This design was run with modified .lib files in place of the original ASAP7 PDK's. Gate delays, capacitances and power were changed (see the excerpt below), so these are not the results of the original ASAP7. The PDK's .lef, .gds and wire RC files are unchanged.

## src/rtl/uart_fifo_core.sv

```systemverilog
// UART core: 16x-oversampled receiver and transmitter, free-running baud-tick divider,
// RX/TX FIFOs towards the host, optional parity and sticky framing/parity/overrun flags.
module uart_fifo_core #(
    parameter int unsigned DBIT       = 8,
    parameter int unsigned SB_TICK    = 16,
    parameter int unsigned CLK_DIV    = 163,
    parameter int unsigned FIFO_AW    = 4,
    parameter int unsigned PARITY_EN  = 0,
    parameter int unsigned PARITY_ODD = 0
) (
    input  logic            clk,
    input  logic            rst_n,
    input  logic            i_rx,
    output logic            o_tx,
    input  logic            i_rd,
    output logic [DBIT-1:0] o_r_data,
    output logic            o_rx_empty,
    input  logic            i_wr,
    input  logic [DBIT-1:0] i_w_data,
    output logic            o_tx_full,
    output logic            o_tx_busy,
    output logic            o_frame_err,
    output logic            o_par_err,
    output logic            o_overrun,
    input  logic            i_err_clr
);

    localparam int unsigned DW       = (CLK_DIV > 1) ? $clog2(CLK_DIV) : 1;
    localparam int unsigned DEPTH    = 1 << FIFO_AW;
    localparam logic [DW-1:0] DIV_LAST = DW'(CLK_DIV - 1);
    localparam logic [5:0]  SB_LAST  = 6'(SB_TICK - 1);
    localparam logic [3:0]  N_LAST   = 4'(DBIT - 1);
    localparam logic        PAR_EN   = (PARITY_EN != 0);
    localparam logic        PAR_ODD  = (PARITY_ODD != 0);

    typedef enum logic [2:0] {StIdle, StStart, StData, StPar, StStop} state_e;

    // ---------------- baud tick divider ----------------
    logic [DW-1:0] r_div_cnt;
    logic          w_tick;

    assign w_tick = (r_div_cnt == DIV_LAST);

    always_ff @(posedge clk or negedge rst_n) begin
        if (!rst_n)      r_div_cnt <= '0;
        else if (w_tick) r_div_cnt <= '0;
        else             r_div_cnt <= r_div_cnt + 1'b1;
    end

    // ---------------- rx synchroniser ----------------
    logic r_rx_meta, r_rx_sync;

    always_ff @(posedge clk or negedge rst_n) begin
        if (!rst_n) begin
            r_rx_meta <= 1'b1;
            r_rx_sync <= 1'b1;
        end else begin
            r_rx_meta <= i_rx;
            r_rx_sync <= r_rx_meta;
        end
    end

    // ---------------- receiver FSM ----------------
    state_e          r_rx_state, w_rx_state_nxt;
    logic [5:0]      r_rx_s, w_rx_s_nxt;
    logic [3:0]      r_rx_n, w_rx_n_nxt;
    logic [DBIT-1:0] r_rx_b, w_rx_b_nxt;
    logic            r_rx_p, w_rx_p_nxt;
    logic            w_rx_done;

    always_comb begin
        w_rx_state_nxt = r_rx_state;
        w_rx_s_nxt     = r_rx_s;
        w_rx_n_nxt     = r_rx_n;
        w_rx_b_nxt     = r_rx_b;
        w_rx_p_nxt     = r_rx_p;
        w_rx_done      = 1'b0;
        unique case (r_rx_state)
            StIdle: begin
                if (!r_rx_sync) begin
                    w_rx_state_nxt = StStart;
                    w_rx_s_nxt     = '0;
                end
            end
            StStart: begin
                if (w_tick) begin
                    if (r_rx_s == 6'd7) begin
                        // line back high by mid start bit: treat as a glitch
                        if (r_rx_sync) begin
                            w_rx_state_nxt = StIdle;
                        end else begin
                            w_rx_state_nxt = StData;
                            w_rx_s_nxt     = '0;
                            w_rx_n_nxt     = '0;
                        end
                    end else begin
                        w_rx_s_nxt = r_rx_s + 6'd1;
                    end
                end
            end
            StData: begin
                if (w_tick) begin
                    if (r_rx_s == 6'd15) begin
                        w_rx_s_nxt = '0;
                        w_rx_b_nxt = {r_rx_sync, r_rx_b[DBIT-1:1]};
                        if (r_rx_n == N_LAST) w_rx_state_nxt = PAR_EN ? StPar : StStop;
                        else                  w_rx_n_nxt     = r_rx_n + 4'd1;
                    end else begin
                        w_rx_s_nxt = r_rx_s + 6'd1;
                    end
                end
            end
            StPar: begin
                if (w_tick) begin
                    if (r_rx_s == 6'd15) begin
                        w_rx_s_nxt     = '0;
                        w_rx_p_nxt     = r_rx_sync;
                        w_rx_state_nxt = StStop;
                    end else begin
                        w_rx_s_nxt = r_rx_s + 6'd1;
                    end
                end
            end
            StStop: begin
                if (w_tick) begin
                    if (r_rx_s == SB_LAST) begin
                        w_rx_done      = 1'b1;
                        w_rx_state_nxt = StIdle;
                    end else begin
                        w_rx_s_nxt = r_rx_s + 6'd1;
                    end
                end
            end
            default: w_rx_state_nxt = StIdle;
        endcase
    end

    always_ff @(posedge clk or negedge rst_n) begin
        if (!rst_n) begin
            r_rx_state <= StIdle;
            r_rx_s     <= '0;
            r_rx_n     <= '0;
            r_rx_b     <= '0;
            r_rx_p     <= 1'b0;
        end else begin
            r_rx_state <= w_rx_state_nxt;
            r_rx_s     <= w_rx_s_nxt;
            r_rx_n     <= w_rx_n_nxt;
            r_rx_b     <= w_rx_b_nxt;
            r_rx_p     <= w_rx_p_nxt;
        end
    end

    // ---------------- RX FIFO and error flags ----------------
    logic [DBIT-1:0]    r_rxf_mem [DEPTH];
    logic [FIFO_AW-1:0] r_rxf_wptr, r_rxf_rptr;
    logic [FIFO_AW:0]   r_rxf_cnt;
    logic w_rxf_empty, w_rxf_full, w_rxf_push, w_rxf_pop;
    logic w_stop_bad, w_par_bad, w_rx_ok, w_rx_overrun;
    logic r_frame_err, r_par_err, r_overrun;

    assign w_rxf_empty  = (r_rxf_cnt == '0);
    assign w_rxf_full   = r_rxf_cnt[FIFO_AW];
    assign w_rxf_pop    = i_rd && !w_rxf_empty;
    assign w_stop_bad   = !r_rx_sync;
    assign w_par_bad    = PAR_EN && ((^r_rx_b ^ r_rx_p) != PAR_ODD);
    assign w_rx_ok      = w_rx_done && !w_stop_bad && !w_par_bad;
    assign w_rxf_push   = w_rx_ok && (!w_rxf_full || w_rxf_pop);
    assign w_rx_overrun = w_rx_ok && w_rxf_full && !w_rxf_pop;

    always_ff @(posedge clk) begin
        if (w_rxf_push) r_rxf_mem[r_rxf_wptr] <= r_rx_b;
    end

    always_ff @(posedge clk or negedge rst_n) begin
        if (!rst_n) begin
            r_rxf_wptr <= '0;
            r_rxf_rptr <= '0;
            r_rxf_cnt  <= '0;
        end else begin
            if (w_rxf_push) r_rxf_wptr <= r_rxf_wptr + 1'b1;
            if (w_rxf_pop)  r_rxf_rptr <= r_rxf_rptr + 1'b1;
            case ({w_rxf_push, w_rxf_pop})
                2'b10:   r_rxf_cnt <= r_rxf_cnt + 1'b1;
                2'b01:   r_rxf_cnt <= r_rxf_cnt - 1'b1;
                default: r_rxf_cnt <= r_rxf_cnt;
            endcase
        end
    end

    // a new error event wins over a clear in the same cycle
    always_ff @(posedge clk or negedge rst_n) begin
        if (!rst_n) begin
            r_frame_err <= 1'b0;
            r_par_err   <= 1'b0;
            r_overrun   <= 1'b0;
        end else begin
            if (w_rx_done && w_stop_bad) r_frame_err <= 1'b1;
            else if (i_err_clr)          r_frame_err <= 1'b0;
            if (w_rx_done && w_par_bad)  r_par_err <= 1'b1;
            else if (i_err_clr)          r_par_err <= 1'b0;
            if (w_rx_overrun)            r_overrun <= 1'b1;
            else if (i_err_clr)          r_overrun <= 1'b0;
        end
    end

    assign o_r_data    = w_rxf_empty ? '0 : r_rxf_mem[r_rxf_rptr];
    assign o_rx_empty  = w_rxf_empty;
    assign o_frame_err = r_frame_err;
    assign o_par_err   = r_par_err;
    assign o_overrun   = r_overrun;

    // ---------------- TX FIFO ----------------
    logic [DBIT-1:0]    r_txf_mem [DEPTH];
    logic [FIFO_AW-1:0] r_txf_wptr, r_txf_rptr;
    logic [FIFO_AW:0]   r_txf_cnt;
    logic [DBIT-1:0]    w_txf_head;
    logic w_txf_empty, w_txf_full, w_txf_push, w_txf_pop;

    assign w_txf_empty = (r_txf_cnt == '0);
    assign w_txf_full  = r_txf_cnt[FIFO_AW];
    assign w_txf_head  = r_txf_mem[r_txf_rptr];
    assign w_txf_push  = i_wr && (!w_txf_full || w_txf_pop);

    always_ff @(posedge clk) begin
        if (w_txf_push) r_txf_mem[r_txf_wptr] <= i_w_data;
    end

    always_ff @(posedge clk or negedge rst_n) begin
        if (!rst_n) begin
            r_txf_wptr <= '0;
            r_txf_rptr <= '0;
            r_txf_cnt  <= '0;
        end else begin
            if (w_txf_push) r_txf_wptr <= r_txf_wptr + 1'b1;
            if (w_txf_pop)  r_txf_rptr <= r_txf_rptr + 1'b1;
            case ({w_txf_push, w_txf_pop})
                2'b10:   r_txf_cnt <= r_txf_cnt + 1'b1;
                2'b01:   r_txf_cnt <= r_txf_cnt - 1'b1;
                default: r_txf_cnt <= r_txf_cnt;
            endcase
        end
    end

    // ---------------- transmitter FSM ----------------
    state_e          r_tx_state, w_tx_state_nxt;
    logic [5:0]      r_tx_s, w_tx_s_nxt;
    logic [3:0]      r_tx_n, w_tx_n_nxt;
    logic [DBIT-1:0] r_tx_b, w_tx_b_nxt;
    logic            r_tx_p, w_tx_p_nxt;
    logic            r_tx, w_tx_nxt;

    // r_tx is loaded with the level of the bit being entered, so tx changes on that edge
    always_comb begin
        w_tx_state_nxt = r_tx_state;
        w_tx_s_nxt     = r_tx_s;
        w_tx_n_nxt     = r_tx_n;
        w_tx_b_nxt     = r_tx_b;
        w_tx_p_nxt     = r_tx_p;
        w_tx_nxt       = r_tx;
        w_txf_pop      = 1'b0;
        unique case (r_tx_state)
            StIdle: begin
                w_tx_nxt = 1'b1;
                if (!w_txf_empty) begin
                    w_txf_pop      = 1'b1;
                    w_tx_b_nxt     = w_txf_head;
                    w_tx_p_nxt     = ^w_txf_head ^ PAR_ODD;
                    w_tx_s_nxt     = '0;
                    w_tx_state_nxt = StStart;
                    w_tx_nxt       = 1'b0;
                end
            end
            StStart: begin
                if (w_tick) begin
                    if (r_tx_s == 6'd15) begin
                        w_tx_s_nxt     = '0;
                        w_tx_n_nxt     = '0;
                        w_tx_state_nxt = StData;
                        w_tx_nxt       = r_tx_b[0];
                    end else begin
                        w_tx_s_nxt = r_tx_s + 6'd1;
                    end
                end
            end
            StData: begin
                if (w_tick) begin
                    if (r_tx_s == 6'd15) begin
                        w_tx_s_nxt = '0;
                        w_tx_b_nxt = r_tx_b >> 1;
                        if (r_tx_n == N_LAST) begin
                            w_tx_state_nxt = PAR_EN ? StPar : StStop;
                            w_tx_nxt       = PAR_EN ? r_tx_p : 1'b1;
                        end else begin
                            w_tx_n_nxt = r_tx_n + 4'd1;
                            w_tx_nxt   = r_tx_b[1];
                        end
                    end else begin
                        w_tx_s_nxt = r_tx_s + 6'd1;
                    end
                end
            end
            StPar: begin
                if (w_tick) begin
                    if (r_tx_s == 6'd15) begin
                        w_tx_s_nxt     = '0;
                        w_tx_state_nxt = StStop;
                        w_tx_nxt       = 1'b1;
                    end else begin
                        w_tx_s_nxt = r_tx_s + 6'd1;
                    end
                end
            end
            StStop: begin
                if (w_tick) begin
                    if (r_tx_s == SB_LAST) begin
                        w_tx_s_nxt = '0;
                        if (!w_txf_empty) begin
                            w_txf_pop      = 1'b1;
                            w_tx_b_nxt     = w_txf_head;
                            w_tx_p_nxt     = ^w_txf_head ^ PAR_ODD;
                            w_tx_state_nxt = StStart;
                            w_tx_nxt       = 1'b0;
                        end else begin
                            w_tx_state_nxt = StIdle;
                            w_tx_nxt       = 1'b1;
                        end
                    end else begin
                        w_tx_s_nxt = r_tx_s + 6'd1;
                    end
                end
            end
            default: begin
                w_tx_state_nxt = StIdle;
                w_tx_nxt       = 1'b1;
            end
        endcase
    end

    always_ff @(posedge clk or negedge rst_n) begin
        if (!rst_n) begin
            r_tx_state <= StIdle;
            r_tx_s     <= '0;
            r_tx_n     <= '0;
            r_tx_b     <= '0;
            r_tx_p     <= 1'b0;
            r_tx       <= 1'b1;
        end else begin
            r_tx_state <= w_tx_state_nxt;
            r_tx_s     <= w_tx_s_nxt;
            r_tx_n     <= w_tx_n_nxt;
            r_tx_b     <= w_tx_b_nxt;
            r_tx_p     <= w_tx_p_nxt;
            r_tx       <= w_tx_nxt;
        end
    end

    assign o_tx      = r_tx;
    assign o_tx_full = w_txf_full;
    assign o_tx_busy = (r_tx_state != StIdle) || !w_txf_empty;

endmodule
```

## config.mk

```make
export PLATFORM = asap7
export DESIGN_NAME = uart_fifo_core
export DESIGN_NICKNAME = d
export VERILOG_FILES = /design/src/rtl/uart_fifo_core.sv
export SDC_FILE = /design/constraint.sdc
export NUM_CORES = 1
export LEC_CHECK = 0
export BUFFER_PORTS_ARGS = -buffer_cell BUFx2_ASAP7_75t_R
export CAP_MARGIN = 20
export CORE_AREA = 1 1 27.8 28
export CORNER = WC
export DETAILED_ROUTE_END_ITERATION = 10
export DIE_AREA = 0 0 28.8 29
export PLACE_DENSITY = 0.5
export RECOVER_POWER = 50
export SYNTH_ARGS = -nofsm -noshare
export SYNTH_HDL_FRONTEND = slang
export SYNTH_SLANG_ARGS = --single-unit
export WC_NLDM_LIB_FILES = /design/modified/asap7sc7p5t_AO_RVT_SS_nldm_211120.lib /design/modified/asap7sc7p5t_INVBUF_RVT_SS_nldm_220122.lib /design/modified/asap7sc7p5t_OA_RVT_SS_nldm_211120.lib /design/modified/asap7sc7p5t_SIMPLE_RVT_SS_nldm_211120.lib /design/modified/asap7sc7p5t_SEQ_RVT_SS_nldm_220123.lib
```

## constraint.sdc

```tcl
# times in ps, capacitances in fF
create_clock -name clk -period 910 [get_ports clk]
set_clock_uncertainty 5 [all_clocks]
set_input_delay 182 -clock clk [delete_from_list [all_inputs] [get_ports clk]]
set_output_delay 182 -clock clk [all_outputs]
set_load 0.5 [all_outputs]
```

## asap7_excerpts/config.mk

```make
# Some lines of asap7/config.mk
# A value set with ?= is a default, which the design's own settings replace.
export DONT_USE_CELLS          = *x1p*_ASAP7* *xp*_ASAP7*
export DONT_USE_CELLS          += SDF* ICG*
export PLACE_DENSITY ?= 0.60
export MIN_ROUTING_LAYER       ?= M2
export MIN_CLK_ROUTING_LAYER   ?= M4
export MAX_ROUTING_LAYER       ?= M7
```

## asap7_excerpts/tech.lef

```lef
# Some lines of asap7/lef/asap7_tech_1x_201209.lef
LAYER M2
  TYPE ROUTING ;
  DIRECTION HORIZONTAL ;
  WIDTH 0.018 ;
  PITCH 0.045 0.036 ;
END M2
LAYER M3
  TYPE ROUTING ;
  DIRECTION VERTICAL ;
  PITCH 0.036 ;
  WIDTH 0.018 ;
END M3
LAYER M4
  TYPE ROUTING ;
  DIRECTION HORIZONTAL ;
  PITCH 0.048 ;
  WIDTH 0.024 ;
END M4
LAYER M5
  TYPE ROUTING ;
  DIRECTION VERTICAL ;
  PITCH 0.048 ;
  WIDTH 0.024 ;
END M5
LAYER M6
  TYPE ROUTING ;
  DIRECTION HORIZONTAL ;
  PITCH 0.064 ;
  WIDTH 0.032 ;
END M6
LAYER M7
  TYPE ROUTING ;
  DIRECTION VERTICAL ;
  PITCH 0.064 ;
  WIDTH 0.032 ;
  TYPE ROUTING ;
  DIRECTION VERTICAL ;
END M7
# Some lines of asap7/lef/asap7sc7p5t_28_R_1x_220121a.lef
SITE asap7sc7p5t
  CLASS CORE ;
  SIZE 0.054 BY 0.270 ;
END asap7sc7p5t
```

## asap7_excerpts/setRC.tcl

```tcl
# Some lines of asap7/setRC.tcl
# Resistance in kohm and capacitance in fF, per um of wire. Final timing uses extracted values instead.
set_layer_rc -layer M2 -resistance 4.62311E-02 -capacitance 1.84542E-01
set_layer_rc -layer M3 -resistance 3.63251E-02 -capacitance 1.53955E-01
set_layer_rc -layer M4 -resistance 2.03083E-02 -capacitance 1.89434E-01
set_layer_rc -layer M5 -resistance 1.93005E-02 -capacitance 1.71593E-01
set_layer_rc -layer M6 -resistance 1.18619E-02 -capacitance 1.76146E-01
set_layer_rc -layer M7 -resistance 1.25311E-02 -capacitance 1.47030E-01
set_wire_rc -signal -resistance 3.23151E-02 -capacitance 1.73323E-01
set_wire_rc -clock -resistance 5.13971E-02 -capacitance 1.44549E-01
```

## asap7_excerpts/modified/cells.lib

```liberty
/* modified .lib: these are not the original PDK's values */
/* Excerpt of the modified library that the flow read. Cells: for some kinds of gate, the type with
   the most instances after synthesis (run 1). Some cells of the worst setup path after layout (run
   1) are included. Some of that path's arcs have their delay table, with only the index points near
   the path's slews and loads. Further tables are examples, with their first few index points only.
   All files have the units and conditions of the first. Everything else is left out. */
/* /design/modified/asap7sc7p5t_AO_RVT_SS_nldm_211120.lib (modified) */
library (asap7sc7p5t_AO_RVT_SS_nldm_211120) {
  delay_model : table_lookup;
  capacitive_load_unit (1,ff);
  leakage_power_unit : "1pW";
  time_unit : "1ps";
  voltage_unit : "1V";
  input_threshold_pct_fall : 50;
  input_threshold_pct_rise : 50;
  nom_voltage : 0.63;
  output_threshold_pct_fall : 50;
  output_threshold_pct_rise : 50;
  slew_lower_threshold_pct_fall : 10;
  slew_lower_threshold_pct_rise : 10;
  slew_upper_threshold_pct_fall : 90;
  slew_upper_threshold_pct_rise : 90;
  lu_table_template (delay_template_7x7_x1) {
    variable_1 : input_net_transition;
    variable_2 : total_output_net_capacitance;
  }
  cell (AO21x1_ASAP7_75t_R) {
    area : 0.08748;
    leakage_power () {
      value : 861.608;
    }
    pin (Y) {
      direction : output;
      function : "(A1 * A2) + (B)";
      timing () {
        related_pin : "A1";
        timing_sense : positive_unate;
        timing_type : combinational;
        cell_rise (delay_template_7x7_x1) {
          index_1 ("5, 10, 20");
          index_2 ("0.72, 1.44, 2.88");
          values ( \
            "25.2663, 30.6428, 40.5484", \
            "26.5593, 31.939, 41.8431", \
            "29.06, 34.4046, 44.312" \
          );
        }
      }
    }
    pin (A1) {
      direction : input;
      capacitance : 0.560812;
    }
    pin (A2) {
      direction : input;
      capacitance : 0.575795;
    }
    pin (B) {
      direction : input;
      capacitance : 0.576764;
    }
  }
}
/* /design/modified/asap7sc7p5t_INVBUF_RVT_SS_nldm_220122.lib (modified) */
library (asap7sc7p5t_INVBUF_RVT_SS_nldm_211120) {
  lu_table_template (delay_template_7x7_x1) {
    variable_1 : input_net_transition;
    variable_2 : total_output_net_capacitance;
  }
  cell (BUFx2_ASAP7_75t_R) {
    area : 0.0729;
    leakage_power () {
      value : 1527.58;
    }
    pin (Y) {
      direction : output;
      function : "A";
    }
    pin (A) {
      direction : input;
      capacitance : 0.430525;
    }
  }
  cell (BUFx6f_ASAP7_75t_R) {
    area : 0.1458;
    pin (Y) {
      direction : output;
      function : "A";
      timing () {
        related_pin : "A";
        timing_sense : positive_unate;
        timing_type : combinational;
        cell_rise (delay_template_7x7_x1) {
          index_1 ("80, 160, 320");
          index_2 ("5.76, 11.52, 23.04");
          values ( \
            "51.8557, 59.6025, 74.003", \
            "67.0072, 74.9888, 89.435", \
            "87.4193, 96.0073, 110.63" \
          );
        }
      }
    }
    pin (A) {
      direction : input;
      capacitance : 0.951354;
    }
  }
  cell (INVx1_ASAP7_75t_R) {
    area : 0.04374;
    leakage_power () {
      value : 410.152;
    }
    pin (Y) {
      direction : output;
      function : "!A";
      timing () {
        related_pin : "A";
        timing_sense : negative_unate;
        timing_type : combinational;
        cell_rise (delay_template_7x7_x1) {
          index_1 ("5, 10, 20");
          index_2 ("0.72, 1.44");
          values ( \
            "13.7117, 20.1802", \
            "16.1536, 22.6666", \
            "20.9898, 27.6397" \
          );
        }
      }
    }
    pin (A) {
      direction : input;
      capacitance : 0.648218;
    }
  }
}
/* /design/modified/asap7sc7p5t_OA_RVT_SS_nldm_211120.lib (modified) */
library (asap7sc7p5t_OA_RVT_SS_nldm_211120) {
  lu_table_template (delay_template_7x7_x1) {
    variable_1 : input_net_transition;
    variable_2 : total_output_net_capacitance;
  }
  power_lut_template (power_template_7x7_x1) {
    variable_1 : input_transition_time;
    variable_2 : total_output_net_capacitance;
  }
  cell (OA21x2_ASAP7_75t_R) {
    area : 0.10206;
    leakage_power () {
      value : 1297.75;
    }
    pin (Y) {
      direction : output;
      function : "(A1 * B) + (A2 * B)";
      timing () {
        related_pin : "A2";
        timing_sense : positive_unate;
        timing_type : combinational;
        cell_fall (delay_template_7x7_x1) {
          index_1 ("10, 20");
          index_2 ("1.44, 2.88");
          values ( \
            "31.8848, 36.3848", \
            "34.2101, 38.7144" \
          );
        }
      }
      internal_power () {
        related_pin : "B";
        when : "(!A1 * A2)";
        rise_power (power_template_7x7_x1) {
          index_1 ("5, 10");
          index_2 ("1.44, 2.88, 5.76");
          values ( \
            "0.115629, 0.120709, 0.125441", \
            "0.114012, 0.118912, 0.123726" \
          );
        }
      }
    }
    pin (A1) {
      direction : input;
      capacitance : 0.548915;
    }
    pin (A2) {
      direction : input;
      capacitance : 0.580929;
    }
    pin (B) {
      direction : input;
      capacitance : 0.568821;
    }
  }
}
/* /design/modified/asap7sc7p5t_SIMPLE_RVT_SS_nldm_211120.lib (modified) */
library (asap7sc7p5t_SIMPLE_RVT_SS_nldm_211120) {
  lu_table_template (delay_template_7x7_x1) {
    variable_1 : input_net_transition;
    variable_2 : total_output_net_capacitance;
  }
  power_lut_template (power_template_7x7_x1) {
    variable_1 : input_transition_time;
    variable_2 : total_output_net_capacitance;
  }
  cell (AND3x1_ASAP7_75t_R) {
    area : 0.08748;
    leakage_power () {
      value : 1402.25;
    }
    pin (Y) {
      direction : output;
      function : "(A * B * C)";
      timing () {
        related_pin : "B";
        timing_sense : positive_unate;
        timing_type : combinational;
        cell_fall (delay_template_7x7_x1) {
          index_1 ("20, 40");
          index_2 ("0.72, 1.44, 2.88");
          values ( \
            "32.0328, 36.8544, 45.6538", \
            "39.505, 44.4574, 53.2782" \
          );
        }
      }
    }
    pin (A) {
      direction : input;
      capacitance : 0.548668;
    }
    pin (B) {
      direction : input;
      capacitance : 0.511133;
    }
    pin (C) {
      direction : input;
      capacitance : 0.510343;
    }
  }
  cell (FAx1_ASAP7_75t_R) {
    area : 0.20412;
    leakage_power () {
      value : 1695.7;
    }
    pin (CON) {
      direction : output;
      function : "(!A * !B) + (!A * !CI) + (!B * !CI)";
      timing () {
        related_pin : "A";
        timing_sense : negative_unate;
        timing_type : combinational;
        cell_rise (delay_template_7x7_x1) {
          index_1 ("5, 10");
          index_2 ("0.72, 1.44");
          values ( \
            "37.4411, 49.4189", \
            "39.6282, 51.6426" \
          );
        }
      }
    }
    pin (SN) {
      direction : output;
      function : "(A * B * !CI) + (A * !B * CI) + (!A * B * CI) + (!A * !B * !CI)";
    }
    pin (A) {
      direction : input;
      capacitance : 1.49646;
    }
    pin (B) {
      direction : input;
      capacitance : 1.6374;
    }
    pin (CI) {
      direction : input;
      capacitance : 1.24253;
    }
  }
  cell (NAND2x1_ASAP7_75t_R) {
    area : 0.08748;
    leakage_power () {
      value : 509.95;
    }
    pin (Y) {
      direction : output;
      function : "(!A) + (!B)";
      timing () {
        related_pin : "B";
        timing_sense : negative_unate;
        timing_type : combinational;
        cell_fall (delay_template_7x7_x1) {
          index_1 ("80, 160, 320");
          index_2 ("0.72, 1.44");
          values ( \
            "34.7389, 45.3821", \
            "43.6943, 58.569", \
            "53.361, 73.6402" \
          );
        }
      }
      internal_power () {
        related_pin : "B";
        rise_power (power_template_7x7_x1) {
          index_1 ("5, 10, 20");
          index_2 ("0.72, 1.44");
          values ( \
            "0.161027, 0.166064", \
            "0.154414, 0.160721", \
            "0.149278, 0.15268" \
          );
        }
      }
    }
    pin (A) {
      direction : input;
      capacitance : 0.712172;
    }
    pin (B) {
      direction : input;
      capacitance : 0.711822;
    }
  }
  cell (NOR2x1_ASAP7_75t_R) {
    area : 0.08748;
    leakage_power () {
      value : 892.67;
    }
    pin (Y) {
      direction : output;
      function : "(!A * !B)";
      timing () {
        related_pin : "A";
        timing_sense : negative_unate;
        timing_type : combinational;
        cell_rise (delay_template_7x7_x1) {
          index_1 ("5, 10, 20");
          index_2 ("0.72, 1.44, 2.88");
          values ( \
            "15.4786, 20.6402, 30.8508", \
            "17.2902, 22.4902, 32.7427", \
            "20.4264, 25.6652, 35.9801" \
          );
        }
      }
    }
    pin (A) {
      direction : input;
      capacitance : 0.930803;
    }
    pin (B) {
      direction : input;
      capacitance : 0.946097;
    }
  }
  cell (OR3x1_ASAP7_75t_R) {
    area : 0.08748;
    leakage_power () {
      value : 781.131;
    }
    pin (Y) {
      direction : output;
      function : "(A) + (B) + (C)";
      timing () {
        related_pin : "C";
        timing_sense : positive_unate;
        timing_type : combinational;
        cell_fall (delay_template_7x7_x1) {
          index_1 ("10, 20, 40");
          index_2 ("1.44, 2.88");
          values ( \
            "43.8352, 51.7979", \
            "45.5935, 53.5385", \
            "48.8188, 56.7367" \
          );
        }
      }
    }
    pin (A) {
      direction : input;
      capacitance : 0.61508;
    }
    pin (B) {
      direction : input;
      capacitance : 0.572211;
    }
    pin (C) {
      direction : input;
      capacitance : 0.572795;
    }
  }
  cell (TIEHIx1_ASAP7_75t_R) {
    area : 0.04374;
    leakage_power () {
      value : 0.756108;
    }
    pin (H) {
      direction : output;
      function : "1";
    }
  }
  cell (XNOR2x2_ASAP7_75t_R) {
    area : 0.16038;
    leakage_power () {
      value : 2984.76;
    }
    pin (Y) {
      direction : output;
      function : "(A * B) + (!A * !B)";
      timing () {
        related_pin : "A";
        timing_sense : positive_unate;
        timing_type : combinational;
        when : "B";
        cell_rise (delay_template_7x7_x1) {
          index_1 ("5, 10, 20");
          index_2 ("1.44, 2.88, 5.76");
          values ( \
            "44.4717, 52.679, 66.8598", \
            "46.3174, 54.5275, 68.7096", \
            "49.9549, 58.15, 72.3366" \
          );
        }
      }
    }
    pin (A) {
      direction : input;
      capacitance : 0.748819;
    }
    pin (B) {
      direction : input;
      capacitance : 0.712797;
    }
  }
}
/* /design/modified/asap7sc7p5t_SEQ_RVT_SS_nldm_220123.lib (modified) */
library (asap7sc7p5t_SEQ_RVT_SS_nldm_220123) {
  lu_table_template (delay_template_7x7) {
    variable_1 : input_net_transition;
    variable_2 : total_output_net_capacitance;
  }
  power_lut_template (passive_power_template_7x1) {
    variable_1 : input_transition_time;
  }
  cell (DFFASRHQNx1_ASAP7_75t_R) {
    area : 0.37908;
    pin (QN) {
      direction : output;
      function : "IQN";
      timing () {
        related_pin : "CLK";
        timing_sense : non_unate;
        timing_type : rising_edge;
        cell_rise (delay_template_7x7) {
          index_1 ("10, 20, 40");
          index_2 ("1.44, 2.88, 5.76, 11.52");
          values ( \
            "116.142, 134.473, 164.82, 217.582", \
            "121.21, 139.543, 169.89, 222.647", \
            "130.623, 148.953, 179.311, 232.152" \
          );
        }
      }
    }
    pin (CLK) {
      direction : input;
      capacitance : 0.355865;
    }
    pin (D) {
      direction : input;
      capacitance : 0.432805;
    }
    pin (RESETN) {
      direction : input;
      capacitance : 0.5773;
    }
    pin (SETN) {
      direction : input;
      capacitance : 0.841656;
    }
    ff (IQN,IQNN) {
      clear : "!SETN";
      clocked_on : "CLK";
      next_state : "!D";
      preset : "!RESETN";
    }
  }
  cell (DFFHQNx1_ASAP7_75t_R) {
    area : 0.2916;
    leakage_power () {
      value : 2707.49;
    }
    pin (QN) {
      direction : output;
      function : "IQN";
    }
    pin (CLK) {
      direction : input;
      capacitance : 0.366243;
      internal_power () {
        when : "(!D * !QN)";
        fall_power (passive_power_template_7x1) {
          index_1 ("5, 10");
          values ( \
            "0.541562, 0.539039" \
          );
        }
      }
    }
    pin (D) {
      direction : input;
      capacitance : 0.430275;
    }
    ff (IQN,IQNN) {
      clocked_on : "CLK";
      next_state : "!D";
    }
  }
}
```

(results with the modified .lib)
-- Yosys cells after proc, flatten, opt, wreduce, memory -nomap -nowiden
Memory sizes are Yosys's and may differ from the RTL's.
Index checks and enable logic that the tools add are counted.
- memories kept: 2
- bits in registers: 81
- bits in writable memories: 256
- memories (name ; words ; width ; read ports ; clocked after memory_dff ; wr ports ; line ; RTL):
    r_rxf_mem ; 16 ; 8 ; 1 ; 0 ; 1 ; 155 ; logic [DBIT-1:0] r_rxf_mem [DEPTH];
    r_txf_mem ; 16 ; 8 ; 1 ; 0 ; 1 ; 214 ; logic [DBIT-1:0] r_txf_mem [DEPTH];
- eq/ne operators: 44
- add/sub/neg operators: 13
- multiplexer cells: 84
- reductions and logical operators: 41
- operator list (operator ; number):
    3-bit 2-to-1 mux ; 20
    6-bit 2-to-1 mux ; 10
    8-bit 2-to-1 mux ; 7
    2-bit != test (second input constant) ; 24
    4-bit 2-to-1 mux ; 11
    3-bit case mux with 5 select lines ; 2
    4-bit by 1-bit adder with 4-bit output (second input constant) ; 6
    1-bit 2-to-1 mux ; 24
    6-bit case mux with 4 select lines ; 1
    8-bit case mux with 3 select lines ; 1
    5-bit case mux with 2 select lines ; 2
    10-bit AND reduction ; 2
    4-bit case mux with 2 select lines ; 2
    2-bit nonzero test ; 7
    6-bit by 1-bit adder with 6-bit output (second input constant) ; 2
    3-bit by 2-bit == test with 1-bit output (second input constant) ; 4
    6-bit by 4-bit == test with 1-bit output (second input constant) ; 2
    6-bit case mux with 2 select lines ; 1
    5-bit by 1-bit adder with 5-bit output (second input constant) ; 2
    5-bit zero test ; 2
    5-bit AND reduction ; 2
    5-bit by 1-bit subtractor with 5-bit output (second input constant) ; 2
    8-bit by 1-bit adder with 8-bit output (second input constant) ; 1
    4-bit by 3-bit == test with 1-bit output (second input constant) ; 2
    22 further kinds ; 43

-- Depth between registers and ports, before layout
Gate-level depths: netlist (run 1).
- depth after elaboration: 9
- depth in mapped cells: 14
- depth with buffers taken out: 12

-- Least setup slack after synthesis (run 1)
OpenSTA, ideal clock, no wires.
- path kind: register -> register
- start point: reg r_div_cnt[2]
- end point: reg r_txf_cnt[3]
- clock period less this slack: 784.8 ps
- data arrival time: 730.6 ps
- library setup time: 49.2 ps
- stages on the path, launching flop included: 14
- data required time: 855.8 ps
- slack: 125.2 ps
- cells stage by stage: DFFASRHQNx1 -> AND4x1 -> AND4x1 -> BUFx3 -> AO21x1 -> AND3x1 -> BUFx3 -> FAx1 -> INVx1 -> FAx1 -> INVx1 -> OA211x2 -> AO21x1 -> XNOR2x2
- cells in the longest elaborated chain, start to end: 7
- RTL lines (item ; line ; RTL):
    from (decl) ; 39 ; logic [DW-1:0] r_div_cnt;
    from (signal assigned) ; 47 ; else r_div_cnt <= r_div_cnt + 1'b1;
    8-bit == test (*) ; 42 ; assign w_tick = (r_div_cnt == DIV_LAST);
    1-bit 2-to-1 mux (*) ; 315 ; if (w_tick) begin
    1-bit case mux with 2 select lines (*) ; 262 ; unique case (r_tx_state)
    1-bit logical OR ; 223 ; assign w_txf_push = i_wr && (!w_txf_full || w_txf_pop);
    1-bit logical AND ; 223 ;
    2-bit by 1-bit == test with 1-bit output / 2-bit == test (equally long branches) ; 237 ; case ({w_txf_push, w_txf_pop})
    5-bit case mux with 2 select lines / 2-bit nonzero test (equally long branches) ; - ;
    to (signal assigned) ; 238 ; 2'b10: r_txf_cnt <= r_txf_cnt + 1'b1;
    to (signal assigned) ; 239 ; 2'b01: r_txf_cnt <= r_txf_cnt - 1'b1;
    to (signal assigned) ; 240 ; default: r_txf_cnt <= r_txf_cnt;
    to (decl) ; 216 ; logic [FIFO_AW:0] r_txf_cnt;
Every way passes the cells marked *; elsewhere a longest branch is shown, timed or not.
A chain may end at the register's enable or synchronous reset.

-- Final worst setup path (run 1)
- start point: reg r_rxf_rptr[0]
- end point: out o_r_data[7]
- cells in the longest elaborated chain, start to end: 2
- RTL lines (item ; line ; RTL):
    from (decl) ; 156 ; logic [FIFO_AW-1:0] r_rxf_wptr, r_rxf_rptr;
    from (signal assigned) ; 182 ; if (w_rxf_pop) r_rxf_rptr <= r_rxf_rptr + 1'b1;
    memory read 16 x 8 bit ; - ;
    8-bit 2-to-1 mux ; 207 ; assign o_r_data = w_rxf_empty ? '0 : r_rxf_mem[r_rxf_rptr];
    to (decl) ; 16 ; output logic [DBIT-1:0] o_r_data,
Every way passes these cells.

-- The excerpt's cells in the synthesized netlist (run 1)
- instances and area (cell ; number ; area (um2)):
    NAND2x1 ; 279 ; 24.407
    DFFHQNx1 ; 256 ; 74.650
    INVx1 ; 182 ; 7.961
    OA21x2 ; 154 ; 15.717
    BUFx2 ; 112 ; 8.165
    NOR2x1 ; 109 ; 9.535
    AO21x1 ; 102 ; 8.923
    DFFASRHQNx1 ; 81 ; 30.705
    AND3x1 ; 78 ; 6.823
    OR3x1 ; 73 ; 6.386
    XNOR2x2 ; 22 ; 3.528
    BUFx6f ; 15 ; 2.187
    FAx1 ; 4 ; 0.816
    TIEHIx1 ; 1 ; 0.044
    other types (28) ; 436 ; 49.208
    all cells ; 1904 ; 249.056

-- Cell delays on the worst setup path of the routed design (run 1)
With extracted wires. A load is pins plus wire; the timer also models wire resistance, so a delay can differ from the table's value at that load.
- path kind: register -> output
- clock arrival at the launching flip-flop: 148.5 ps
- arc by arc (cell ; arc ; transitions ; input wire delay (ps) ; input slew (ps) ; load capacitance (fF) ; arc delay (ps)):
    DFFASRHQNx1 ; CLK -> QN ; rise -> rise ; 0.0 ; 23.8 ; 3.88 ; 151.7
    BUFx6f ; A -> Y ; rise -> rise ; 0.3 ; 105.5 ; 16.09 ; 67.5
    BUFx3 ; A -> Y ; rise -> rise ; 5.1 ; 58.3 ; 14.44 ; 74.2
    NAND2x1 ; B -> Y ; rise -> fall ; 5.1 ; 91.0 ; 0.46 ; 31.9
    OA211x2 ; C -> Y ; fall -> fall ; 0.0 ; 37.9 ; 0.91 ; 54.9
    OR3x1 ; C -> Y ; fall -> fall ; 0.1 ; 19.7 ; 1.66 ; 46.7
    AND3x1 ; B -> Y ; fall -> fall ; 0.3 ; 26.4 ; 0.68 ; 34.2
    OA21x2 ; A2 -> Y ; fall -> fall ; 0.0 ; 19.2 ; 1.50 ; 34.1
    BUFx2 ; A -> Y ; fall -> fall ; 0.2 ; 16.4 ; 0.65 ; 32.9
- data arrival time: 687.9 ps
- data required time: 723.0 ps
- slack: 35.1 ps

(results with the modified .lib)
==> results.cfg, run 1 <==
[clock_network]
cts_inserted_buffers = 23
cts_resized = 0
ctsHtreeMaxLevel = 1
clk_pin_slew_worst_paths_ps = 24
post-cts-setup-buffer-count = 0
root_buffer = BUFx8
clk_path_buf_depth = 3
cts_tree = done
clock_latency_ps = 149
cts.sinks = 337
postCtsHoldBufs = 0

[synthesis]
ys_top_cells_by_area = DFFHQNx1 30%, DFFASRHQNx1 12%, NAND2x1 9.8%
syn-instance-count = 1904
synth_top_area_share_pct = 30.0
async_reset_ff_share_pct = 24.0
synth.avg_cell_area_sq_um = 0.131
ys.flop_type = DFFHQNx1
synth_cell_types = 42
netlist.top_cell.by_area = DFFHQNx1
syn_area_sq_um = 249
yosysWarnings = 1
ys_ff_latch = 337
ys_seq_area_share_pct = 42.3

[placement]
dpl_cell_area_sq_um = 253
routabilityCongestion = 0.547
dp_slack_ps = 75.2
place_inst = 2158
port_buffers = 27
dpl.hpwl_um = 3450

[sta]
tightest_slew_ps = 438
period_share_pct = 96.1
rsz0062_at_grt = false
max_freq_ghz = 1.14
setup_viol = 0
hold_viol = 0
timing.hold.ws_ps = 24.7
period_minus_slack_ps = 875
maxSlewHeadroom_pct = -36.8
tns_ps = 0
setup_ws_ps = 35.1
final_max_slew_viol_count = 45

[worst_setup_path]
arrival_ps = 688
cp.required_ps = 723
crit_fanout = 19
cp-end-kind = output port
startpoint_type = flop
critPathKind = flop to output port

[routing]
viasPerCell = 7.29
finalWirelength_um = 5160
ant_nets = 0
drc = 0
drt_iter0_markers = 370
vias = 16043
wire_per_inst_um = 2.35
dr.pass1.iters = 4

[power]
power_frac_seq_pct = 43.8
powerDensity_nw_per_um2 = 3550
irDropWorstVdd_mv = 2.27
combPwrFrac_pct = 21.3
switching_power_mw = 0.217
switching_share_pct = 23.3
p_int_mw = 0.709
p_leak_nw = 2260
p_clk_share_pct = 34.9

[layout]
diodes = 0
syn2layout_area_growth_pct = 4.98
design_area_sq_um = 261
fin_nets = 1953
drive_gt1_share_pct = 27.9
fin_cells = 2200

[global_routing]
grt_max_degree = 54
gr-total-overflow = 0
grtUsageTotal_pct = 7.33
grt_pass1_vias = 14460
grt_pass1_wl_um = 7930

[floorplan]
initial_core_util_pct = 34.9
fp.dieH_um = 29
rows = 99
io_pins = 29
coreArea_sq_um = 714
die-area_sq_um = 835
die_x_um = 28.8

[status]
violations = slew limit
outcome = finished with violations

[min_path]
hp-class = primary input to flop

[flow_run]
maxCapViolations = 0
[synthesized netlist by cell type, types with 2 or more instances]
cell and n:
NOR2x2 8, AND3x1 78, AO21x2 13, AND4x1 25, FAx1 4, AO22x1 2
XNOR2x2 22, OR4x1 15, AND2x2 68, AND5x1 3, NOR2x1 109, OA222x2 6
BUFx4f 2, AO21x1 102, OA21x2 154, OR5x1 7, AO33x2 7, OA211x2 116
AOI21x1 79, BUFx3 12, OR3x1 73, INVx1 182, NAND2x1 279, BUFx6f 15
BUFx12f 6, OAI21x1 23, DFFASRHQNx1 81, BUFx2 112, OR2x2 26, XOR2x2 5
AO32x1 4, DFFHQNx1 256
[power by group through the flow]
stage | clock, mW | sequential [mW] | combinational, mW
finish | 0.324 | 0.407 | 0.197
global route | 0.341 | 0.407 | 0.207
CTS | 0.330 | 0.407 | 0.200
detailed placement | 0 | 0.418 | 0.199
global placement | 0 | 0.418 | 0.199
floorplan | 0 | 0.415 | 0.161
[layout by cell type (no fill, tap or decap), drive strengths merged, types with 15 or more instances in the layout]
master	instances
OA21	154
BUF	103
AO21	115
OR2	26
OR4	15
OR3	73
AOI21	79
DFFHQN	256
AND3	78
XNOR2	23
NOR2	117
DFFASRHQN	81
AND4	26
AND2	68
INV	195
TIEHI	81
OAI21	23
OA211	116
NAND2	280
[path summary, 6_finish.rpt]
check                      slack, ps          start  cells after the start       endpoint
min                               25           i_rx                      1      r_rx_meta
max in group asynchronous        449          rst_n                      2           o_tx
min reg2reg                       93      r_rx_meta                      1      r_rx_sync
min in group asynchronous         80          rst_n                      1  r_rxf_rptr[2]
max                               35  r_rxf_rptr[0]                      8    o_r_data[7]
max reg2reg                       64   r_div_cnt[0]                     11   r_txf_cnt[3]
[cells by family after synthesis]
family                     share of synthesized area [%]
other                                             0.0351
DFF                                                 42.3
buffers and inverters                               8.52
and+or+nand+nor                                     25.1
adders and majority gates                          0.328
AOI/OAI and AO/OA                                   21.9
xor gates and xnor gates                            1.81
[layer usage]
layer  track usage [%]  routed length (um)  vias up
M4               0.980                 253       69
M3                14.7                2490      516
M2                18.9                2310     9150
M7                   0                   0        -
M5                1.03                  98        0
M1                   -                   -     6308
M6                   0                   0        0
[layout make-up]
cell class | count | area, sq um
clock buffers | 30 | 7.89
clock inverters | 12 | 0.962
fillers | 3445 | 453
inverters | 183 | 8.05
multi-input cells | 1235 | 122
flip-flops and latches | 337 | 105
well taps | 248 | 7.23
tie cells | 82 | 3.59
repair buffers | 73 | 6.08
[through the flow]
stage / util [%] / total power, mW
CTS: 36.6 / 0.936
global route: 36.6 / 0.955
detailed placement: 35.4 / 0.618
finish: 36.6 / 0.928
floorplan: - / 0.576
global placement: 35.4 / 0.617
[registers in the layout (all words and copies together) (netlist names), 6 cells and up]
name,flops
r_tx_s,6
r_tx_b,8
r_div_cnt,8
r_txf_mem,128
r_rx_s,6
r_rxf_mem,128
r_rx_b,8
[critical path: stages (launching register included)]
cell	delay [ps]
DFFASRHQNx1	152
BUFx6f	68
BUFx3	74
NAND2x1	32
OA211x2	55
OR3x1	47
AND3x1	34
OA21x2	34
BUFx2	33
(Power assumes the default switching activity.)
==> run 2, diff against run 1 <==
Settings changed: MAX_ROUTING_LAYER set to M5.
(results with the modified .lib)
==> run 2 against run 1 <==
  * The run still ends with slew limit unresolved
  * First-iteration DRC count shrank 1.1%
  * Combinational power is essentially flat
  * Final cell count is the same
  * Setup slack gained 28 ps
  * Sequential cell count is the same
  * Global-route usage grew 2.2 points
  * Die area is the same
  * Power grew 2.1%
  * Maximum frequency grew 3.3%
  * Wire length is essentially flat
  * Clock power grew 6%
  * Via count shrank 1.2%
==> results.cfg, run 2 (synthesized netlist as in run 1, its figures left out) <==
[status]
outcome = finished with violations
violations = slew limit

[clock_network]
clk_pin_slew_worst_paths_ps = 22
ctsHtreeMaxLevel = 1
cts.sinks = 337
root_buffer = BUFx8
clk_path_buf_depth = 3
cts_inserted_buffers = 23
cts_tree = done
clock_latency_ps = 146

[sta]
period_share_pct = 93.1
final_max_slew_viol_count = 45
rsz0062_at_grt = false
setup_viol = 0
tns_ps = 0
tightest_slew_ps = 437
hold_viol = 0
maxSlewHeadroom_pct = -36.5
period_minus_slack_ps = 847
max_freq_ghz = 1.18

[global_routing]
grtUsagem2_pct = 18.6
use_m3_pct = 14.8
grt_max_degree = 54
grt_pass1_vias = 14372
gr-total-overflow = 0
m4_usage_pct = 1.07
grt_pass1_wl_um = 7930
grtUsageTotal_pct = 9.54
grt.busiest_layer = M2

[routing]
viasPerCell = 7.21
drt_iter0_markers = 366
finalWirelength_um = 5160
drc = 0
ant_nets = 0
dr.pass1.iters = 4
wire_per_inst_um = 2.35
vias = 15853

[worst_setup_path]
crit_slowest_cell = DFFASRHQNx1
critPathKind = flop to flop
critPathBufInv = 2
arrival_ps = 940
max_stage_delay_ps = 168
startpoint_type = flop
critPathTopFamily = simple AND/OR/NAND/NOR gates
startpoint = r_div_cnt[0]
crit_fanout = 7
reg2reg_to = r_txf_cnt[3]
cp-end-kind = flop
crit_chain = AND4x1 > AND4x1 > AO21x1 > AND3x1 > FAx1 > INVx1 > FAx1 > INVx1 > OA211x2 > AO21x1 > XNOR2x2
r2r_slack_ps = 63
crit_path_end = r_txf_cnt[3]
r2r_cells = 11
reg2reg_from = r_div_cnt[0]
path_depth = 11
cp.required_ps = 1003

[power]
irDropWorstVdd_mv = 2.21
powerDensity_nw_per_um2 = 3620
p_leak_nw = 2270

[floorplan]
coreArea_sq_um = 714
die-area_sq_um = 835
io_pins = 29
initial_core_util_pct = 34.9
fp.dieH_um = 29
rows = 99
die_x_um = 28.8

[layout]
final_common_cell = NAND2x1
diodes = 0
drive_gt1_share_pct = 27.8
layout_common_cells = 280 x NAND2x1, 256 x DFFHQNx1, 181 x INVx1
design_area_sq_um = 262
fill_cells = 3487
fin_nets = 1954
final_util_pct = 36.7
syn2layout_area_growth_pct = 5.19
reg_top3 = r_rxf_mem x128, r_txf_mem x128

[placement]
port_buffers = 27
routabilityCongestion = 0.588
dpl_cell_area_sq_um = 253
dpl.hpwl_um = 3460

[flow_run]
maxCapViolations = 0

[min_path]
hp-class = primary input to flop
[run 2: cell types whose count changed in the layout (fill, tap and decap cells not counted), moves of 2 or more]
cell / change
INVx2: -2
BUFx4f: +2
INVx4: -2
BUFx3: +3
BUFx24: +2
[run 2: how the worst min path moves through the flow]
stage                          from   endpoint  slack, ps  depth (start not counted)
after CTS                      i_rx  r_rx_meta         19                          1
after floorplan           r_rx_meta  r_rx_sync         92                          1
after global placement    r_rx_meta  r_rx_sync         95                          1
after detailed placement  r_rx_meta  r_rx_sync         94                          1
after global routing           i_rx  r_rx_meta         15                          1
final                          i_rx  r_rx_meta         28                          1
[run 2: worst reg2reg max path, stage by stage, from the launching register on]
cell and delay, ps:
DFFASRHQNx1 168, AND4x1 79, AND4x1 69, AO21x1 52, AND3x1 96, FAx1 76
INVx1 56, FAx1 60, INVx1 33, OA211x2 37, AO21x1 25, XNOR2x2 47
[run 2: layout make-up]
class                   instances  area, sq um  area share [%]
multi-input cells            1235          122            46.7
flip-flops and latches        337          105            40.2
clock buffers                  34         8.91            3.40
inverters                     183         8.05            3.07
well taps                     248         7.23            2.76
repair buffers                 74         6.12            2.34
tie cells                      82         3.59            1.37
clock inverters                 7        0.423           0.161
[run 2: layer usage]
layer	vias up	wire length (um)
M6	0	0
M7	-	0
M4	71	228
M1	6309	-
M3	474	2470
M2	8999	2360
M5	0	101
[run 2: where the power goes]
group / switching [mW] / internal [mW]
clock network: 0.110 / 0.232
registers: 0.00875 / 0.397
logic: 0.0931 / 0.104
total: 0.212 / 0.733
[run 2: through the flow]
step                      cells  worst slack (ps)  hold slack (ps)  total power, mW
after global routing       2200              34.5             14.7            0.975
after CTS                  2199              25.4             19.4            0.954
final                      2200              63.1             28.3            0.947
after floorplan            1984               125             91.9            0.576
after global placement     2158              86.3             94.8            0.615
after detailed placement   2158              75.6             94.5            0.616
[run 2: timing repair]
item                       CTS  global route
setup buffers                0             1
resized for setup            0             0
hold buffers                 0             0
setup endpoints to repair    0             4
==> run 3, diff against run 2 <==
Settings changed: CORE_AREA 1 1 27.8 28 to 1 1 21.7 21.9, DIE_AREA 0 0 28.8 29 to 0 0 22.7 22.9, PLACE_DENSITY 0.5 to 0.75.
(results with the modified .lib)
==> run 3 against run 2 <==
  * Register-to-register slack better by 15 ps
  * Sequential power about the same
  * Highest routed layer unchanged
  * Sequential cell count did not move
  * Largest cell class unchanged
  * The run still ends with slew limit unresolved
==> results.cfg, run 3 (synthesized netlist as in run 1, its figures left out) <==
[status]
outcome = finished with violations
violations = slew limit

[worst_setup_path]
crit_path_end = o_r_data[7]
r2r_slack_ps = 78
crit_fanout = 26
critPathKind = flop to output port
reg2reg_to = r_rxf_cnt[3]
cp-end-kind = output port
arrival_ps = 652
cp.required_ps = 723
startpoint_type = flop
r2r_cells = 12
reg2reg_from = r_rxf_cnt[2]
startpoint = r_rxf_rptr[0]

[sta]
setup_ws_ps = 70.7
tightest_slew_ps = 362
max_freq_ghz = 1.19
period_share_pct = 92.2
final_max_slew_viol_count = 55
period_minus_slack_ps = 839
maxSlewHeadroom_pct = -13.3
hold_viol = 0
timing.hold.ws_ps = 33.6
rsz0062_at_grt = false
setup_viol = 0
tns_ps = 0

[clock_network]
clk_path_buf_depth = 3
ctsHtreeMaxLevel = 2
cts.sinks = 337
clk_pin_slew_worst_paths_ps = 23
cts_tree = done
root_buffer = BUFx4
cts_inserted_buffers = 44
clock_latency_ps = 170

[global_routing]
gr-total-overflow = 0
grtUsageTotal_pct = 14.0
grt_pass1_wl_um = 7350
grt_pass1_vias = 14631
grt_max_degree = 58

[placement]
port_buffers = 27
routabilityCongestion = 0.619
dpl.hpwl_um = 3100
place_inst = 2058
dp_slack_ps = 88.0

[routing]
ant_nets = 0
dr.pass1.iters = 4
finalWirelength_um = 4630
wire_per_inst_um = 2.16
drc = 0
drt_iter0_markers = 370
vias = 16066
viasPerCell = 7.50

[layout]
reg_top3 = r_rxf_mem x128, r_txf_mem x128
fin_cells = 2142
fin_nets = 1973
syn2layout_area_growth_pct = 4.60
diodes = 0
final_common_cell = NAND2x1
layout_common_cells = 280 x NAND2x1, 256 x DFFHQNx1, 180 x INVx1
drive_gt1_share_pct = 29.0
final_util_pct = 60.7

[floorplan]
die-area_sq_um = 520
die_x_um = 22.7
fp.dieH_um = 22.9
io_pins = 29
rows = 77
coreArea_sq_um = 429
initial_core_util_pct = 58.1

[min_path]
hp-class = primary input to flop

[power]
powerDensity_nw_per_um2 = 3660
p_leak_nw = 2270
irDropWorstVdd_mv = 2.83

[flow_run]
maxCapViolations = 0
-- run 3: per-stage QoR --
stage / total power, mW / cell area (sq um)
2_1_floorplan: 0.576 / 253
3_3_place_gp: 0.605 / 250
3_5_place_dp: 0.606 / 250
4_1_cts: 0.955 / 261
5_1_grt: 0.978 / 261
6_report: 0.952 / 261
-- run 3: layout make-up --
type / count / area [sq um]
fill: 2210 / 168
multi-input combinational: 1235 / 122
sequential: 337 / 105
clock buffer: 75 / 10.8
inverter: 183 / 8.08
timing repair buffer: 72 / 5.95
tap: 154 / 4.49
tie: 82 / 3.59
clock inverter: 4 / 0.262
-- run 3: worst min path at each step --
stage / startpoint / to / cells past startpoint
floorplan: r_rx_meta / r_rx_sync / 1
global placement: r_rx_meta / r_rx_sync / 1
detailed placement: r_rx_meta / r_rx_sync / 1
CTS: rst_n / r_rx_n[3] / 1
global route: i_rx / r_rx_meta / 2
finish: i_rx / r_rx_meta / 2
-- run 3: worst max-delay path: stages, from the launching register on --
cell and delay [ps]:
DFFASRHQNx1 118, BUFx3 47, BUFx3 76, NAND2x1 35, OA211x2 57, OR3x1 43
AND3x1 38, OA21x2 33, BUFx2 32
-- run 3: where the power goes --
part / switching (mW) / internal [mW] / leakage [nW]
Clock: 0.109 / 0.246 / 159
Combinational: 0.0874 / 0.102 / 1220
Sequential: 0.00907 / 0.396 / 884
-- run 3: routing by layer --
metal  wire (um)  global-route usage (%)  up-vias
M7             0                       -        -
M6             0                       -        0
M5            99                    1.98        0
M4           329                    2.12       83
M3          2490                    24.2      692
M2          1700                    23.5     8926
M1             -                       -     6365
-- run 3: timing repair --
action / in CTS / in global routing
hold buffers: 1 / 1
setup endpoints to repair: 3 / 0
hold endpoints to repair: 1 / 1
setup buffers: 3 / 0
gates resized for setup: 0 / 0
